This design was run with modified .lib files in place of the original ASAP7 PDK's. Gate delays, capacitances and power were changed (see the excerpt below), so these are not the results of the original ASAP7. The PDK's .lef, .gds and wire RC files are unchanged.

`config.mk`:
```
export PLATFORM = asap7
export DESIGN_NAME = imem_responder
export DESIGN_NICKNAME = d
export VERILOG_FILES = /design/src/rtl/imem_responder.sv
export SDC_FILE = /design/constraint.sdc
export NUM_CORES = 2
export LEC_CHECK = 0
export BUFFER_PORTS_ARGS = -buffer_cell BUFx2_ASAP7_75t_R
export CAP_MARGIN = 20
export CORE_MARGIN = 1.2
export CORE_UTILIZATION = 57
export CORNER = TC
export DETAILED_ROUTE_END_ITERATION = 6
export PLACE_DENSITY = 0.85
export SLEW_MARGIN = 20
export SYNTH_ARGS = -nofsm -noshare
export SYNTH_HDL_FRONTEND = slang
export SYNTH_SLANG_ARGS = --single-unit
export TC_NLDM_LIB_FILES = /design/modified/asap7sc7p5t_AO_RVT_TT_nldm_211120.lib /design/modified/asap7sc7p5t_INVBUF_RVT_TT_nldm_220122.lib /design/modified/asap7sc7p5t_OA_RVT_TT_nldm_211120.lib /design/modified/asap7sc7p5t_SIMPLE_RVT_TT_nldm_211120.lib /design/modified/asap7sc7p5t_SEQ_RVT_TT_nldm_220123.lib
```
`constraint.sdc`:
```
# times in ps, capacitances in fF
create_clock -name clk -period 270 [get_ports clk]
set_clock_uncertainty 10 [all_clocks]
set_input_delay 27 -clock clk [delete_from_list [all_inputs] [get_ports clk]]
set_output_delay 27 -clock clk [all_outputs]
set_load 5 [all_outputs]
```
`src/rtl/imem_responder.sv`:
```
// ============================================================================
// imem_responder
// ----------------------------------------------------------------------------
// Instruction-memory side of the fetch interface. Fetch presents a byte PC;
// the word is read from a small word-addressed RAM (or flagged as a fault),
// carried down a fixed-length pipeline and dropped into a response queue that
// decode drains under its own backpressure. A flush discards everything in
// flight or queued so a redirected fetch stream starts clean. The RAM is
// filled through a separate load port.
//
// Parameters
//   DEPTH      instruction words stored (power of 2, >= 2)
//   LATENCY    cycles from request accept to earliest rsp_valid (1..4)
//   RSP_DEPTH  response queue entries (>= LATENCY)
//
// Ports
//   clk          rising-edge clock
//   reset        asynchronous, active-low reset
//   req_valid_F  fetch presents a request
//   req_addr_F   byte address (PC) of the instruction
//   req_ready    request accepted when req_valid_F && req_ready
//   flush        drop all in-flight and queued responses
//   rsp_valid    rsp_* fields valid
//   rsp_ready    consumer takes the response when rsp_valid && rsp_ready
//   rsp_instr    instruction word (0 on fault)
//   rsp_addr     PC of the request this response answers
//   rsp_fault    misaligned PC or PC beyond the end of the RAM
//   ld_en        write ld_data into word ld_addr at the clock edge
//   ld_addr      word index for load
//   ld_data      word to load
// ============================================================================
module imem_responder #(
    parameter int unsigned DEPTH     = 64,
    parameter int unsigned LATENCY   = 2,
    parameter int unsigned RSP_DEPTH = 4
) (
    input  logic                     clk,
    input  logic                     reset,
    input  logic                     req_valid_F,
    input  logic [63:0]              req_addr_F,
    output logic                     req_ready,
    input  logic                     flush,
    output logic                     rsp_valid,
    input  logic                     rsp_ready,
    output logic [31:0]              rsp_instr,
    output logic [63:0]              rsp_addr,
    output logic                     rsp_fault,
    input  logic                     ld_en,
    input  logic [$clog2(DEPTH)-1:0] ld_addr,
    input  logic [31:0]              ld_data
);

    localparam int unsigned AW = $clog2(DEPTH);
    // Pointer width; a single-entry queue still needs a 1-bit pointer.
    localparam int unsigned PW = (RSP_DEPTH > 1) ? $clog2(RSP_DEPTH) : 1;
    // Occupancy width: wide enough for in-flight stages plus a full queue.
    localparam int unsigned OW = $clog2(RSP_DEPTH + LATENCY + 1);

    typedef struct packed {
        logic [63:0] addr;
        logic [31:0] instr;
        logic        fault;
    } rsp_entry_t;

    // ------------------------------------------------------------------------
    // Instruction RAM
    // ------------------------------------------------------------------------
    logic [31:0] mem [DEPTH];

    // NOTE: the RAM has no reset; its contents must survive reset, and a
    // resettable array would also prevent it mapping onto a RAM macro.
    always_ff @(posedge clk) begin
        if (ld_en) begin
            mem[ld_addr] <= ld_data;
        end
    end

    // ------------------------------------------------------------------------
    // Request accept and read
    // ------------------------------------------------------------------------
    logic            acc;
    logic            misaligned;
    logic            out_of_range;
    logic [AW-1:0]   rd_idx;
    rsp_entry_t      acc_entry;
    logic [OW-1:0]   inflight;
    logic [OW-1:0]   count_q;
    logic [OW-1:0]   occupancy;

    // Credits come from registered state only, so req_ready never depends
    // on req_valid_F or rsp_ready within the same cycle.
    assign occupancy = inflight + count_q;
    assign req_ready = (occupancy < OW'(RSP_DEPTH));
    assign acc       = req_valid_F && req_ready;

    assign rd_idx       = req_addr_F[2 +: AW];
    assign misaligned   = |req_addr_F[1:0];
    assign out_of_range = |req_addr_F[63:2+AW];

    // The read happens in the accept cycle, before any same-edge load lands,
    // so a coincident load is seen only by later requests.
    always_comb begin
        // NOTE: every field gets a value on every path so no latch is inferred.
        acc_entry.addr  = req_addr_F;
        acc_entry.fault = misaligned || out_of_range;
        acc_entry.instr = 32'h0;
        if (!(misaligned || out_of_range)) begin
            acc_entry.instr = mem[rd_idx];
        end
    end

    // ------------------------------------------------------------------------
    // Read pipeline: LATENCY-1 registered stages between accept and queue.
    // ------------------------------------------------------------------------
    logic       push_v;
    rsp_entry_t push_entry;

    if (LATENCY > 1) begin : g_pipe
        localparam int unsigned NSTG = LATENCY - 1;

        logic [NSTG-1:0] stg_valid_q;
        rsp_entry_t      stg_data_q [NSTG];

        // A request accepted in the flush cycle belongs to the new stream and
        // is kept; everything older is dropped.
        // NOTE: sequential state uses non-blocking assignments so every
        // register samples pre-edge values regardless of statement order.
        always_ff @(posedge clk or negedge reset) begin
            if (!reset) begin
                stg_valid_q <= '0;
            end else begin
                stg_valid_q[0] <= acc;
                for (int i = 1; i < int'(NSTG); i++) begin
                    stg_valid_q[i] <= stg_valid_q[i-1] && !flush;
                end
            end
        end

        // Payload is qualified by the valid bits, so it carries no reset.
        always_ff @(posedge clk) begin
            if (acc) begin
                stg_data_q[0] <= acc_entry;
            end
            for (int i = 1; i < int'(NSTG); i++) begin
                stg_data_q[i] <= stg_data_q[i-1];
            end
        end

        assign push_v     = stg_valid_q[NSTG-1] && !flush;
        assign push_entry = stg_data_q[NSTG-1];
        assign inflight   = OW'($countones(stg_valid_q));
    end else begin : g_nopipe
        // Single-cycle latency: the read result goes straight into the queue.
        assign push_v     = acc;
        assign push_entry = acc_entry;
        assign inflight   = '0;
    end

    // ------------------------------------------------------------------------
    // Response queue
    // ------------------------------------------------------------------------
    rsp_entry_t    q_mem [RSP_DEPTH];
    logic [PW-1:0] rd_ptr_q;
    logic [PW-1:0] wr_ptr_q;
    logic [PW-1:0] wr_idx;
    logic          pop;
    rsp_entry_t    head;

    function automatic logic [PW-1:0] next_ptr(input logic [PW-1:0] p);
        return (p == PW'(RSP_DEPTH - 1)) ? '0 : p + PW'(1);
    endfunction

    assign rsp_valid = (count_q != '0);
    assign pop       = rsp_valid && rsp_ready;

    // On flush the queue restarts at slot 0; only a surviving push lands.
    assign wr_idx = flush ? '0 : wr_ptr_q;

    always_ff @(posedge clk or negedge reset) begin
        if (!reset) begin
            rd_ptr_q <= '0;
            wr_ptr_q <= '0;
            count_q  <= '0;
        end else if (flush) begin
            rd_ptr_q <= '0;
            wr_ptr_q <= push_v ? next_ptr('0) : '0;
            count_q  <= OW'(push_v);
        end else begin
            if (push_v) begin
                wr_ptr_q <= next_ptr(wr_ptr_q);
            end
            if (pop) begin
                rd_ptr_q <= next_ptr(rd_ptr_q);
            end
            count_q <= count_q + OW'(push_v) - OW'(pop);
        end
    end

    always_ff @(posedge clk) begin
        if (push_v) begin
            q_mem[wr_idx] <= push_entry;
        end
    end

    // Outputs read zero whenever nothing is valid, including straight out of
    // reset, even though the queue storage itself is not reset.
    assign head      = q_mem[rd_ptr_q];
    assign rsp_instr = rsp_valid ? head.instr : 32'h0;
    assign rsp_addr  = rsp_valid ? head.addr  : 64'h0;
    assign rsp_fault = rsp_valid ? head.fault : 1'b0;

endmodule

```
`asap7_excerpts/config.mk`:
```
# Some lines of asap7/config.mk
# A value set with ?= is a default, which the design's own settings replace.
export DONT_USE_CELLS          = *x1p*_ASAP7* *xp*_ASAP7*
export DONT_USE_CELLS          += SDF* ICG*
export PLACE_DENSITY ?= 0.60
export MIN_ROUTING_LAYER       ?= M2
export MIN_CLK_ROUTING_LAYER   ?= M4
export MAX_ROUTING_LAYER       ?= M7
```
`asap7_excerpts/tech.lef`:
```
# Some lines of asap7/lef/asap7_tech_1x_201209.lef
LAYER M1
  TYPE ROUTING ;
  DIRECTION VERTICAL ;
  PITCH 0.036 ;
  WIDTH 0.018 ;
END M1
LAYER M2
  TYPE ROUTING ;
  DIRECTION HORIZONTAL ;
  WIDTH 0.018 ;
  PITCH 0.045 0.036 ;
END M2
LAYER M3
  TYPE ROUTING ;
  DIRECTION VERTICAL ;
  PITCH 0.036 ;
  WIDTH 0.018 ;
END M3
LAYER M4
  TYPE ROUTING ;
  DIRECTION HORIZONTAL ;
  PITCH 0.048 ;
  WIDTH 0.024 ;
END M4
LAYER M5
  TYPE ROUTING ;
  DIRECTION VERTICAL ;
  PITCH 0.048 ;
  WIDTH 0.024 ;
END M5
LAYER M6
  TYPE ROUTING ;
  DIRECTION HORIZONTAL ;
  PITCH 0.064 ;
  WIDTH 0.032 ;
END M6
LAYER M7
  TYPE ROUTING ;
  DIRECTION VERTICAL ;
  PITCH 0.064 ;
  WIDTH 0.032 ;
  TYPE ROUTING ;
  DIRECTION VERTICAL ;
END M7
# Some lines of asap7/lef/asap7sc7p5t_28_R_1x_220121a.lef
SITE asap7sc7p5t
  CLASS CORE ;
  SIZE 0.054 BY 0.270 ;
END asap7sc7p5t
```
`asap7_excerpts/setRC.tcl`:
```
# Some lines of asap7/setRC.tcl
# kohm/um and fF/um, for estimates until the routed wires are extracted.
set_layer_rc -layer M2 -resistance 4.62311E-02 -capacitance 1.84542E-01
set_layer_rc -layer M3 -resistance 3.63251E-02 -capacitance 1.53955E-01
set_layer_rc -layer M4 -resistance 2.03083E-02 -capacitance 1.89434E-01
set_layer_rc -layer M5 -resistance 1.93005E-02 -capacitance 1.71593E-01
set_layer_rc -layer M6 -resistance 1.18619E-02 -capacitance 1.76146E-01
set_layer_rc -layer M7 -resistance 1.25311E-02 -capacitance 1.47030E-01
set_wire_rc -signal -resistance 3.23151E-02 -capacitance 1.73323E-01
set_wire_rc -clock -resistance 5.13971E-02 -capacitance 1.44549E-01
```
`asap7_excerpts/modified/cells.lib`:
```
/* Modified .lib (not the original ASAP7 values) */
/* Excerpt of the modified library that the flow read. It holds, for a selection of cell families,
   the type with the most instances after synthesis. Some cells of the worst setup path after
   synthesis are included. Delay tables are given for some arcs of that path, cut to the rows and
   columns near its slews and loads. Where several tables fit an arc's edges, the slowest sets its
   delay; tables that set no delay on this path are left out. Further tables are examples, with
   their first few index points only. All files have the units and conditions of the first.
   Everything else is left out. */
/* /design/modified/asap7sc7p5t_AO_RVT_TT_nldm_211120.lib (modified) */
library (asap7sc7p5t_AO_RVT_TT_nldm_211120) {
  delay_model : table_lookup;
  capacitive_load_unit (1,ff);
  leakage_power_unit : "1pW";
  time_unit : "1ps";
  voltage_unit : "1V";
  nom_voltage : 0.7;
  lu_table_template (delay_template_7x7_x1) {
    variable_1 : input_net_transition;
    variable_2 : total_output_net_capacitance;
  }
  power_lut_template (power_template_7x7_x1) {
    variable_1 : input_transition_time;
    variable_2 : total_output_net_capacitance;
  }
  cell (AO21x1_ASAP7_75t_R) {
    area : 0.08748;
    leakage_power () {
      value : 157.733;
    }
    pin (Y) {
      direction : output;
      function : "(A1 * A2) + (B)";
      max_capacitance : 46.08;
      internal_power () {
        related_pin : "B";
        when : "(!A1 * !A2)";
        rise_power (power_template_7x7_x1) {
          index_1 ("5, 10");
          index_2 ("0.72, 1.44");
          values ( \
            "0.0909648, 0.0946134", \
            "0.0872208, 0.0906633" \
          );
        }
      }
    }
    pin (A1) {
      direction : input;
      capacitance : 0.372537;
      rise_capacitance : 0.372537;
      fall_capacitance : 0.366811;
    }
    pin (A2) {
      direction : input;
      capacitance : 0.381913;
      rise_capacitance : 0.381913;
      fall_capacitance : 0.381639;
    }
    pin (B) {
      direction : input;
      capacitance : 0.382394;
      rise_capacitance : 0.378222;
      fall_capacitance : 0.382394;
    }
  }
  cell (AO221x1_ASAP7_75t_R) {
    area : 0.1458;
    pin (Y) {
      direction : output;
      function : "(A1 * A2) + (B1 * B2) + (C)";
      max_capacitance : 46.08;
      timing () {
        related_pin : "A1";
        timing_sense : positive_unate;
        timing_type : combinational;
        when : "(A2 * !B1 * !B2 * !C)";
        cell_rise (delay_template_7x7_x1) {
          index_1 ("5, 10");
          index_2 ("0.72, 1.44");
          values ( \
            "24.3481, 27.7638", \
            "25.7021, 29.1231" \
          );
        }
      }
    }
    pin (A1) {
      direction : input;
      capacitance : 0.31618;
      rise_capacitance : 0.311497;
      fall_capacitance : 0.31618;
    }
    pin (A2) {
      direction : input;
      capacitance : 0.293196;
      rise_capacitance : 0.291713;
      fall_capacitance : 0.293196;
    }
    pin (B1) {
      direction : input;
      capacitance : 0.34695;
      rise_capacitance : 0.346822;
      fall_capacitance : 0.34695;
    }
    pin (B2) {
      direction : input;
      capacitance : 0.324919;
      rise_capacitance : 0.324919;
      fall_capacitance : 0.321201;
    }
    pin (C) {
      direction : input;
      capacitance : 0.322711;
      rise_capacitance : 0.318419;
      fall_capacitance : 0.322711;
    }
  }
}
/* /design/modified/asap7sc7p5t_INVBUF_RVT_TT_nldm_220122.lib (modified) */
library (asap7sc7p5t_INVBUF_RVT_TT_nldm_211120) {
  lu_table_template (delay_template_7x7_x1) {
    variable_1 : input_net_transition;
    variable_2 : total_output_net_capacitance;
  }
  power_lut_template (power_template_7x7_x1) {
    variable_1 : input_transition_time;
    variable_2 : total_output_net_capacitance;
  }
  cell (BUFx2_ASAP7_75t_R) {
    area : 0.0729;
    leakage_power () {
      value : 275.581;
    }
    pin (Y) {
      direction : output;
      function : "A";
      max_capacitance : 92.16;
      internal_power () {
        related_pin : "A";
        rise_power (power_template_7x7_x1) {
          index_1 ("5, 10, 20");
          index_2 ("1.44, 2.88, 5.76");
          values ( \
            "0.104276, 0.109262, 0.113765", \
            "0.102089, 0.106661, 0.111761", \
            "0.0975366, 0.100456, 0.10373" \
          );
        }
      }
    }
    pin (A) {
      direction : input;
      capacitance : 0.400709;
      rise_capacitance : 0.400709;
      fall_capacitance : 0.400672;
    }
  }
  cell (BUFx3_ASAP7_75t_R) {
    area : 0.08748;
    pin (Y) {
      direction : output;
      function : "A";
      max_capacitance : 92.16;
      timing () {
        related_pin : "A";
        timing_sense : positive_unate;
        timing_type : combinational;
        cell_rise (delay_template_7x7_x1) {
          index_1 ("10, 20");
          index_2 ("1.44, 2.88, 5.76");
          values ( \
            "9.58048, 10.9217, 13.2842", \
            "11.4236, 12.7515, 15.0982" \
          );
        }
      }
    }
    pin (A) {
      direction : input;
      capacitance : 0.472193;
      rise_capacitance : 0.472193;
      fall_capacitance : 0.472174;
    }
  }
  cell (INVx1_ASAP7_75t_R) {
    area : 0.04374;
    leakage_power () {
      value : 109.48;
    }
    pin (Y) {
      direction : output;
      function : "!A";
      max_capacitance : 46.08;
      timing () {
        related_pin : "A";
        timing_sense : negative_unate;
        timing_type : combinational;
        cell_rise (delay_template_7x7_x1) {
          index_1 ("5, 10, 20");
          index_2 ("0.72, 1.44, 2.88");
          values ( \
            "5.11129, 7.28253, 11.5259", \
            "6.43753, 8.59577, 12.8115", \
            "8.57897, 11.2988, 15.6618" \
          );
        }
      }
    }
    pin (A) {
      direction : input;
      capacitance : 0.458747;
      rise_capacitance : 0.458747;
      fall_capacitance : 0.458539;
    }
  }
}
/* /design/modified/asap7sc7p5t_OA_RVT_TT_nldm_211120.lib (modified) */
library (asap7sc7p5t_OA_RVT_TT_nldm_211120) {
  lu_table_template (delay_template_7x7_x1) {
    variable_1 : input_net_transition;
    variable_2 : total_output_net_capacitance;
  }
  cell (OA211x2_ASAP7_75t_R) {
    area : 0.11664;
    leakage_power () {
      value : 239.253;
    }
    pin (Y) {
      direction : output;
      function : "(A1 * B * C) + (A2 * B * C)";
      max_capacitance : 92.16;
      timing () {
        related_pin : "A1";
        timing_sense : positive_unate;
        timing_type : combinational;
        cell_rise (delay_template_7x7_x1) {
          index_1 ("5, 10");
          index_2 ("1.44, 2.88");
          values ( \
            "20.5789, 23.8539", \
            "21.6811, 24.9602" \
          );
        }
      }
    }
    pin (A1) {
      direction : input;
      capacitance : 0.322141;
      rise_capacitance : 0.318861;
      fall_capacitance : 0.322141;
    }
    pin (A2) {
      direction : input;
      capacitance : 0.341159;
      rise_capacitance : 0.34099;
      fall_capacitance : 0.341159;
    }
    pin (B) {
      direction : input;
      capacitance : 0.259916;
      rise_capacitance : 0.259916;
      fall_capacitance : 0.255782;
    }
    pin (C) {
      direction : input;
      capacitance : 0.26694;
      rise_capacitance : 0.26694;
      fall_capacitance : 0.261265;
    }
  }
}
/* /design/modified/asap7sc7p5t_SIMPLE_RVT_TT_nldm_211120.lib (modified) */
library (asap7sc7p5t_SIMPLE_RVT_TT_nldm_211120) {
  lu_table_template (delay_template_7x7_x1) {
    variable_1 : input_net_transition;
    variable_2 : total_output_net_capacitance;
  }
  cell (AND2x2_ASAP7_75t_R) {
    area : 0.08748;
    leakage_power () {
      value : 340.014;
    }
    pin (Y) {
      direction : output;
      function : "(A * B)";
      max_capacitance : 92.16;
      timing () {
        related_pin : "A";
        timing_sense : positive_unate;
        timing_type : combinational;
        cell_rise (delay_template_7x7_x1) {
          index_1 ("5, 10");
          index_2 ("1.44, 2.88, 5.76");
          values ( \
            "10.2032, 12.0847, 15.3536", \
            "10.8392, 12.715, 15.9965" \
          );
        }
      }
    }
    pin (A) {
      direction : input;
      capacitance : 0.405994;
      rise_capacitance : 0.405994;
      fall_capacitance : 0.394887;
    }
    pin (B) {
      direction : input;
      capacitance : 0.44211;
      rise_capacitance : 0.441861;
      fall_capacitance : 0.44211;
    }
  }
  cell (FAx1_ASAP7_75t_R) {
    area : 0.20412;
    leakage_power () {
      value : 335.259;
    }
    pin (CON) {
      direction : output;
      function : "(!A * !B) + (!A * !CI) + (!B * !CI)";
      max_capacitance : 46.08;
      timing () {
        related_pin : "A";
        timing_sense : negative_unate;
        timing_type : combinational;
        cell_rise (delay_template_7x7_x1) {
          index_1 ("5, 10, 20");
          index_2 ("0.72, 1.44, 2.88");
          values ( \
            "11.6576, 15.0773, 21.8793", \
            "12.6286, 16.081, 22.8746", \
            "14.3662, 17.8142, 24.6349" \
          );
        }
      }
    }
    pin (SN) {
      direction : output;
      function : "(A * B * !CI) + (A * !B * CI) + (!A * B * CI) + (!A * !B * !CI)";
      max_capacitance : 46.08;
    }
    pin (A) {
      direction : input;
      capacitance : 1.82696;
      rise_capacitance : 1.82329;
      fall_capacitance : 1.82696;
    }
    pin (B) {
      direction : input;
      capacitance : 1.99671;
      rise_capacitance : 1.99586;
      fall_capacitance : 1.99671;
    }
    pin (CI) {
      direction : input;
      capacitance : 1.49446;
      rise_capacitance : 1.4923;
      fall_capacitance : 1.49446;
    }
  }
  cell (NAND2x1_ASAP7_75t_R) {
    area : 0.08748;
    leakage_power () {
      value : 137.766;
    }
    pin (Y) {
      direction : output;
      function : "(!A) + (!B)";
      max_capacitance : 46.08;
      timing () {
        related_pin : "A";
        timing_sense : negative_unate;
        timing_type : combinational;
        cell_rise (delay_template_7x7_x1) {
          index_1 ("5, 10, 20");
          index_2 ("0.72, 1.44");
          values ( \
            "6.53757, 8.40502", \
            "7.61827, 9.54702", \
            "9.92294, 11.8153" \
          );
        }
      }
    }
    pin (A) {
      direction : input;
      capacitance : 0.693128;
      rise_capacitance : 0.693128;
      fall_capacitance : 0.66778;
    }
    pin (B) {
      direction : input;
      capacitance : 0.693232;
      rise_capacitance : 0.69219;
      fall_capacitance : 0.693232;
    }
  }
  cell (NOR2x1_ASAP7_75t_R) {
    area : 0.08748;
    leakage_power () {
      value : 108.323;
    }
    pin (Y) {
      direction : output;
      function : "(!A * !B)";
      max_capacitance : 46.08;
      timing () {
        related_pin : "B";
        timing_sense : negative_unate;
        timing_type : combinational;
        cell_rise (delay_template_7x7_x1) {
          index_1 ("20, 40");
          index_2 ("1.44, 2.88");
          values ( \
            "8.38736, 11.4602", \
            "10.8194, 14.7661" \
          );
        }
      }
    }
    pin (A) {
      direction : input;
      capacitance : 0.851156;
      rise_capacitance : 0.819182;
      fall_capacitance : 0.851156;
    }
    pin (B) {
      direction : input;
      capacitance : 0.864603;
      rise_capacitance : 0.864603;
      fall_capacitance : 0.862503;
    }
  }
  cell (OR3x1_ASAP7_75t_R) {
    area : 0.08748;
    leakage_power () {
      value : 161.022;
    }
    pin (Y) {
      direction : output;
      function : "(A) + (B) + (C)";
      max_capacitance : 46.08;
      timing () {
        related_pin : "C";
        timing_sense : positive_unate;
        timing_type : combinational;
        cell_fall (delay_template_7x7_x1) {
          index_1 ("20, 40");
          index_2 ("1.44, 2.88, 5.76");
          values ( \
            "30.5838, 35.7983, 44.8588", \
            "33.8603, 39.1109, 48.1459" \
          );
        }
      }
    }
    pin (A) {
      direction : input;
      capacitance : 0.603339;
      rise_capacitance : 0.603339;
      fall_capacitance : 0.6012;
    }
    pin (B) {
      direction : input;
      capacitance : 0.564123;
      rise_capacitance : 0.552578;
      fall_capacitance : 0.564123;
    }
    pin (C) {
      direction : input;
      capacitance : 0.564415;
      rise_capacitance : 0.551792;
      fall_capacitance : 0.564415;
    }
  }
  cell (TIEHIx1_ASAP7_75t_R) {
    area : 0.04374;
    leakage_power () {
      value : 1.63091;
    }
    pin (H) {
      direction : output;
      function : "1";
    }
  }
  cell (XNOR2x2_ASAP7_75t_R) {
    area : 0.16038;
    leakage_power () {
      value : 354.805;
    }
    pin (Y) {
      direction : output;
      function : "(A * B) + (!A * !B)";
      max_capacitance : 92.16;
      timing () {
        related_pin : "A";
        timing_sense : positive_unate;
        timing_type : combinational;
        when : "B";
        cell_rise (delay_template_7x7_x1) {
          index_1 ("5, 10, 20");
          index_2 ("1.44, 2.88");
          values ( \
            "14.9705, 17.4971", \
            "15.7599, 18.286", \
            "17.2968, 19.8146" \
          );
        }
      }
    }
    pin (A) {
      direction : input;
      capacitance : 0.904569;
      rise_capacitance : 0.900605;
      fall_capacitance : 0.904569;
    }
    pin (B) {
      direction : input;
      capacitance : 0.874524;
      rise_capacitance : 0.874524;
      fall_capacitance : 0.777266;
    }
  }
}
/* /design/modified/asap7sc7p5t_SEQ_RVT_TT_nldm_220123.lib (modified) */
library (asap7sc7p5t_SEQ_RVT_TT_nldm_220123) {
  lu_table_template (delay_template_7x7) {
    variable_1 : input_net_transition;
    variable_2 : total_output_net_capacitance;
  }
  power_lut_template (passive_power_template_7x1) {
    variable_1 : input_transition_time;
  }
  cell (DFFHQNx1_ASAP7_75t_R) {
    area : 0.2916;
    leakage_power () {
      value : 468.663;
    }
    pin (QN) {
      direction : output;
      function : "IQN";
      max_capacitance : 46.08;
      timing () {
        related_pin : "CLK";
        timing_sense : non_unate;
        timing_type : rising_edge;
        cell_rise (delay_template_7x7) {
          index_1 ("5, 10");
          index_2 ("0.72, 1.44");
          values ( \
            "26.2559, 28.9848", \
            "27.2223, 29.9542" \
          );
        }
      }
    }
    pin (CLK) {
      direction : input;
      capacitance : 0.474736;
      rise_capacitance : 0.474467;
      fall_capacitance : 0.474736;
      internal_power () {
        when : "(!D * !QN)";
        fall_power (passive_power_template_7x1) {
          index_1 ("5, 10");
          values ( \
            "0.401686, 0.399284" \
          );
        }
      }
    }
    pin (D) {
      direction : input;
      capacitance : 0.558822;
      rise_capacitance : 0.558822;
      fall_capacitance : 0.555706;
    }
    ff (IQN,IQNN) {
      clocked_on : "CLK";
      next_state : "!D";
    }
  }
}
```
# results with the modified .lib
Use of the excerpt's cells after synthesis
{"lib_cell": "BUFx2", "n": 3728, "total_area_um2": 271.771}
{"lib_cell": "DFFHQNx1", "n": 2533, "total_area_um2": 738.623}
{"lib_cell": "AO21x1", "n": 2343, "total_area_um2": 204.966}
{"lib_cell": "NOR2x1", "n": 2130, "total_area_um2": 186.332}
{"lib_cell": "NAND2x1", "n": 1278, "total_area_um2": 111.799}
{"lib_cell": "OA211x2", "n": 1112, "total_area_um2": 129.704}
{"lib_cell": "INVx1", "n": 1069, "total_area_um2": 46.758}
{"lib_cell": "AND2x2", "n": 362, "total_area_um2": 31.668}
{"lib_cell": "OR3x1", "n": 301, "total_area_um2": 26.331}
{"lib_cell": "BUFx3", "n": 11, "total_area_um2": 0.962}
{"lib_cell": "AO221x1", "n": 7, "total_area_um2": 1.021}
{"lib_cell": "XNOR2x2", "n": 5, "total_area_um2": 0.802}
{"lib_cell": "FAx1", "n": 1, "total_area_um2": 0.204}
{"lib_cell": "TIEHIx1", "n": 1, "total_area_um2": 0.044}
{"lib_cell": "other types (28)", "n": 1019, "total_area_um2": 114.307}
{"lib_cell": "all cells", "n": 15900, "total_area_um2": 1865.292}

Worst setup path after synthesis, arc by arc
Ideal clock, no wire load.
{"block": "synth_path_start", "kind": "input to register", "input_arrival_ps": 27.0}
{"lib_cell": "OR4x1", "arc": "D -> Y", "edges": "fall -> fall", "input_transition_ps": 0.0, "output_load_fF": 0.52, "arc_delay_ps": 30.4, "out_arrival_ps": 57.4}
{"lib_cell": "OR5x1", "arc": "E -> Y", "edges": "fall -> fall", "input_transition_ps": 11.1, "output_load_fF": 0.58, "arc_delay_ps": 40.3, "out_arrival_ps": 97.7}
{"lib_cell": "OR4x1", "arc": "D -> Y", "edges": "fall -> fall", "input_transition_ps": 13.3, "output_load_fF": 0.58, "arc_delay_ps": 33.0, "out_arrival_ps": 130.7}
{"lib_cell": "OR4x1", "arc": "D -> Y", "edges": "fall -> fall", "input_transition_ps": 11.5, "output_load_fF": 2.18, "arc_delay_ps": 40.0, "out_arrival_ps": 170.7}
{"lib_cell": "OR3x1", "arc": "C -> Y", "edges": "fall -> fall", "input_transition_ps": 21.2, "output_load_fF": 2.55, "arc_delay_ps": 34.8, "out_arrival_ps": 205.5}
{"lib_cell": "NOR2x1", "arc": "B -> Y", "edges": "fall -> rise", "input_transition_ps": 21.1, "output_load_fF": 1.98, "arc_delay_ps": 9.7, "out_arrival_ps": 215.2}
{"lib_cell": "BUFx6f", "arc": "A -> Y", "edges": "rise -> rise", "input_transition_ps": 12.7, "output_load_fF": 3.31, "arc_delay_ps": 9.9, "out_arrival_ps": 225.1}
{"lib_cell": "AO221x1", "arc": "A1 -> Y", "edges": "rise -> rise", "input_transition_ps": 5.2, "output_load_fF": 0.47, "arc_delay_ps": 23.2, "out_arrival_ps": 248.3}
{"lib_cell": "BUFx3", "arc": "A -> Y", "edges": "rise -> rise", "input_transition_ps": 10.8, "output_load_fF": 0.56, "arc_delay_ps": 8.9, "out_arrival_ps": 257.2}
{"block": "synth_capture", "arrival_time_ps": 257.2, "required_time_ps": 255.1, "slack_ps": -2.1}

# results with the modified .lib
==> impl_metrics.csv <==
group,metric,value,unit
layout,area_delta_synth_final,-2.753,%
placement,placedCellCount,13580,
sta,clock.fmax,3624,MHz
sta,min_period,275.9,ps
placement,hpwl,25290,µm
setup_path,r2r-start,"count_q[1]$_DFF_PN0_",
clock_tree,clk_latency,71,ps
global_route,grt_overflow,0,
setup_path,ff2ff_setup_slack,8,ps
setup_path,crit_buf_inv,3,
sta,finalHoldViolations,0,
synthesis,synth_seq_area_share,39.76,%
setup_path,end_kind,"primary output",
synthesis,synth_top_cell_by_area,"DFFHQNx1",
synthesis,yosys-top-cells-area,"DFFHQNx1 40%, BUFx2 15%, AO21x1 11%, NOR2x1 10%, OA211x2 7.0%",
power_and_ir_drop,p_total,29.85,mW
layout,fill_cells,14220,
routing,vias,118300,
setup_path,arrival,239,ps
synthesis,ys_types,42,
run_status,violations,"negative setup slack",
layout,post_route_cells_drive_above_1_share,25.97,%
synthesis,ys.flop_type,"DFFHQNx1",
setup_path,cp_common_cell,"BUFx6f",
sta,setup_viol,6,
sta,slew_viol_final,0,
placement,port_buffers,206,
routing,ant_nets,0,
layout,diodes,0,
floorplanning,die_x,59.61,µm
sta,rsz0062_at_grt,"true",
synthesis,synth_top_area_share,39.60,%
placement,dpl_cell_area,0.001690,mm²
min_path,min_path_type,"input port to flip-flop",
clock_tree,cts_tree,"built",
routing,first_pass_iters,6,
sta,hold_ws,9.168,ps
synthesis,async_flop_share,0.3148,%
synthesis,yosysWarnings,1,
floorplanning,rows,211,
min_path,min-delay-start,"ld_data[21]",
floorplanning,die_h,59.61,µm
min_path,hold_depth,3,
setup_path,cp-start-kind,"flip-flop",
synthesis,post-synth-top-count-cell,"BUFx2",
synthesis,synth-seq-cells,2541,
floorplanning,start_util,57.31,%
global_route,grt_max_degree,100,
setup_path,critical_path_class,"flip-flop to primary output",
floorplanning,pin_count,207,
clock_tree,cts_buffers,167,
routing,vias_per_cell,8.285,
sta,period_share,102.2,%
setup_path,r2r_end,"g_pipe.stg_data_q[0][66]$_DFFE_PP_",
clock_tree,cts.reportedPaths.clkPinSlew,12,ps
routing,drc,0,
setup_path,cp_slowest_cell,"OA211x2",
power_and_ir_drop,pwr_density_cell,16460,mW/mm²
setup_path,cp_max_fo,76,
setup_path,cp.required,233,ps
sta,timing.final.ws_setup,-5.935,ps
global_route,grt_pass1_wl,59080,µm
placement,pre_cts_slack,-36.06,ps
clock_tree,cts.sinks,2541,
setup_path,max_stage_delay,45,ps
routing,drtIter0Drc,3547,
synthesis,syn_avg_cell_area,0.1173,µm²
synthesis,synthTopCellsByCount,"3728 x BUFx2, 2533 x DFFHQNx1, 2343 x AO21x1",
global_route,grt.total_usage,13.04,%
clock_tree,cts.path.max_buffers,4,
floorplanning,core_region_area,0.003255,mm²
power_and_ir_drop,p_leak,2806,nW
layout,fin_nets,13630,
setup_path,r2r_cells,9,
sta,relSlewSlack,37.44,%
layout,fin_area,0.001814,mm²
placement,gp_congestion,0.5942,
routing,m3WireLength,19380,µm
synthesis,syn-instance-count,15900,
sta,worstMarginPinSlew,200.2,ps
clock_tree,cts_root_buf,"BUFx16f",
sta,setup-tns-final,-14.86,ps
routing,routedLengthm2,13350,µm
global_route,grt_pass1_vias,102900,
power_and_ir_drop,ir_worst_vdd,9965,µV
min_path,hold_path_end,"mem[60][21]$_DFFE_PP_",
layout,layoutNonFillerInstCount,14280,
setup_path,crit_chain,"BUFx6f -> BUFx10 -> OA211x2 -> OA21x2 -> BUFx6f",
setup_path,path_delay_family,"compound AO/OA/AOI/OAI gates",
clock_tree,htreeDepth,4,
routing,wl,40270,µm
routing,route.m4.wl,6550,µm
synthesis,syn_area,0.001865,mm²
floorplanning,die_area,0.003553,mm²
run,max-cap-violations,0,
layout,post-route-util,55.73,%
run_status,outcome,"complete, but fails checks",
routing,wl_per_cell,2.821,µm
## cells in the final DEF, fill, tap and decap left out, types with 4 or more instances in the layout
cell type	synthesis	routed
AND2x2	362	362
AND3x1	79	79
BUFx10	0	31
OR2x2	96	96
NAND2x1	1278	1277
CKINVDCx8	0	4
AO21x1	2343	2343
DFFHQNx1	2533	2533
INVx6	0	5
AND4x1	17	17
OA211x2	1112	1112
OA21x2	401	401
AO32x1	5	5
BUFx16f	0	17
INVx3	0	38
AO222x2	7	7
BUFx5	0	29
XNOR2x2	5	5
BUFx24	0	167
DFFASRHQNx1	8	8
AOI211x1	42	42
OR3x1	301	301
BUFx2	3728	604
AO221x1	7	7
BUFx6f	1	232
OA33x2	35	35
NOR2x1	2130	2130
INVx1	1069	1064
BUFx3	11	339
OR5x1	8	8
OAI21x1	13	13
TIEHIx1	1	8
OR4x1	74	74
AO33x2	35	35
AOI21x1	179	179
## worst reg2reg max path: stages, from the launching register on
cell,delay (ps)
DFFASRHQNx1,40
OR3x1,29
XNOR2x2,23
NAND2x1,21
INVx3,12
BUFx3,14
BUFx3,14
BUFx6f,16
AO21x1,68
BUFx2,12
## kinds of logic after synthesis
| family | synth area share (%) |
|---|---|
| AO/OA/AOI/OAI | 22.50 |
| XOR/XNOR | 0.06878 |
| adder cells (fa/ha/maj) | 0.01094 |
| buffers and inverters | 17.16 |
| flip-flops | 39.76 |
| other | 0.002345 |
| AND/OR/NAND/NOR | 20.49 |
## worst max-delay path by stage
stage          cells past startpoint                    start  slack [ps]                                      to
2_1_floorplan                      9           req_addr_F[29]           2  g_pipe.stg_data_q[0][12]$_SDFFCE_PP0P_
3_3_place_gp                      11           req_addr_F[29]         -37  g_pipe.stg_data_q[0][32]$_SDFFCE_PP0P_
3_5_place_dp                      11           req_addr_F[29]         -36  g_pipe.stg_data_q[0][31]$_SDFFCE_PP0P_
4_1_cts                            6  rd_ptr_q[0]$_DFFE_PN0P_         0.1                            rsp_addr[21]
5_1_grt                            5  rd_ptr_q[0]$_DFFE_PN0P_         -14                            rsp_addr[25]
6_report                           5  rd_ptr_q[0]$_DFFE_PN0P_          -6                            rsp_addr[25]
## state kept, by name (all words and copies together) (netlist names)
name	cells
mem	2048
q_mem	388
g_pipe.stg_data_q	97
count_q	3
rd_ptr_q	2
wr_ptr_q	2
g_pipe.stg_valid_q	1
## report_power, final
group | switching [mW] | internal, mW | leakage [nW]
registers | 1.72 | 11.1 | 1170
clock network | 3.95 | 4.49 | 297
logic | 4.10 | 4.45 | 1340
total | 9.77 | 20.1 | 2810
## layer usage
layer | share of wire, % | GRT usage (%)
M5 | 2.3 | 1.988
M2 | 33 | 30.95
M4 | 16 | 3.704
M6 | 0.21 | 0.1281
M3 | 48 | 26.69
M7 | 0 | 0
## timing repair
| action | 4_1_cts | 5_1_grt |
|---|---|---|
| resized for setup | 2 | 15 |
| pin swaps | 0 | 2 |
| endpoints found under the setup margin | 4 | 17 |
| hold endpoints to repair | 981 | 0 |
| setup buffers | 0 | 3 |
| cloned | 0 | 0 |
| hold buffers | 403 | 0 |
## final cells by class
class	count	area (µm²)	area share (%)
clock buffer	242	87.80	4.840
clock inverter	50	5.876	0.3239
inverter	1070	46.99	2.591
multi-input combinational	8545	803.5	44.29
sequential	2541	741.7	40.89
tap	635	18.52	1.021
tie	8	0.3499	0.01929
timing repair buffer	1184	109.3	6.024
Power figures use the tool's default switching activity.
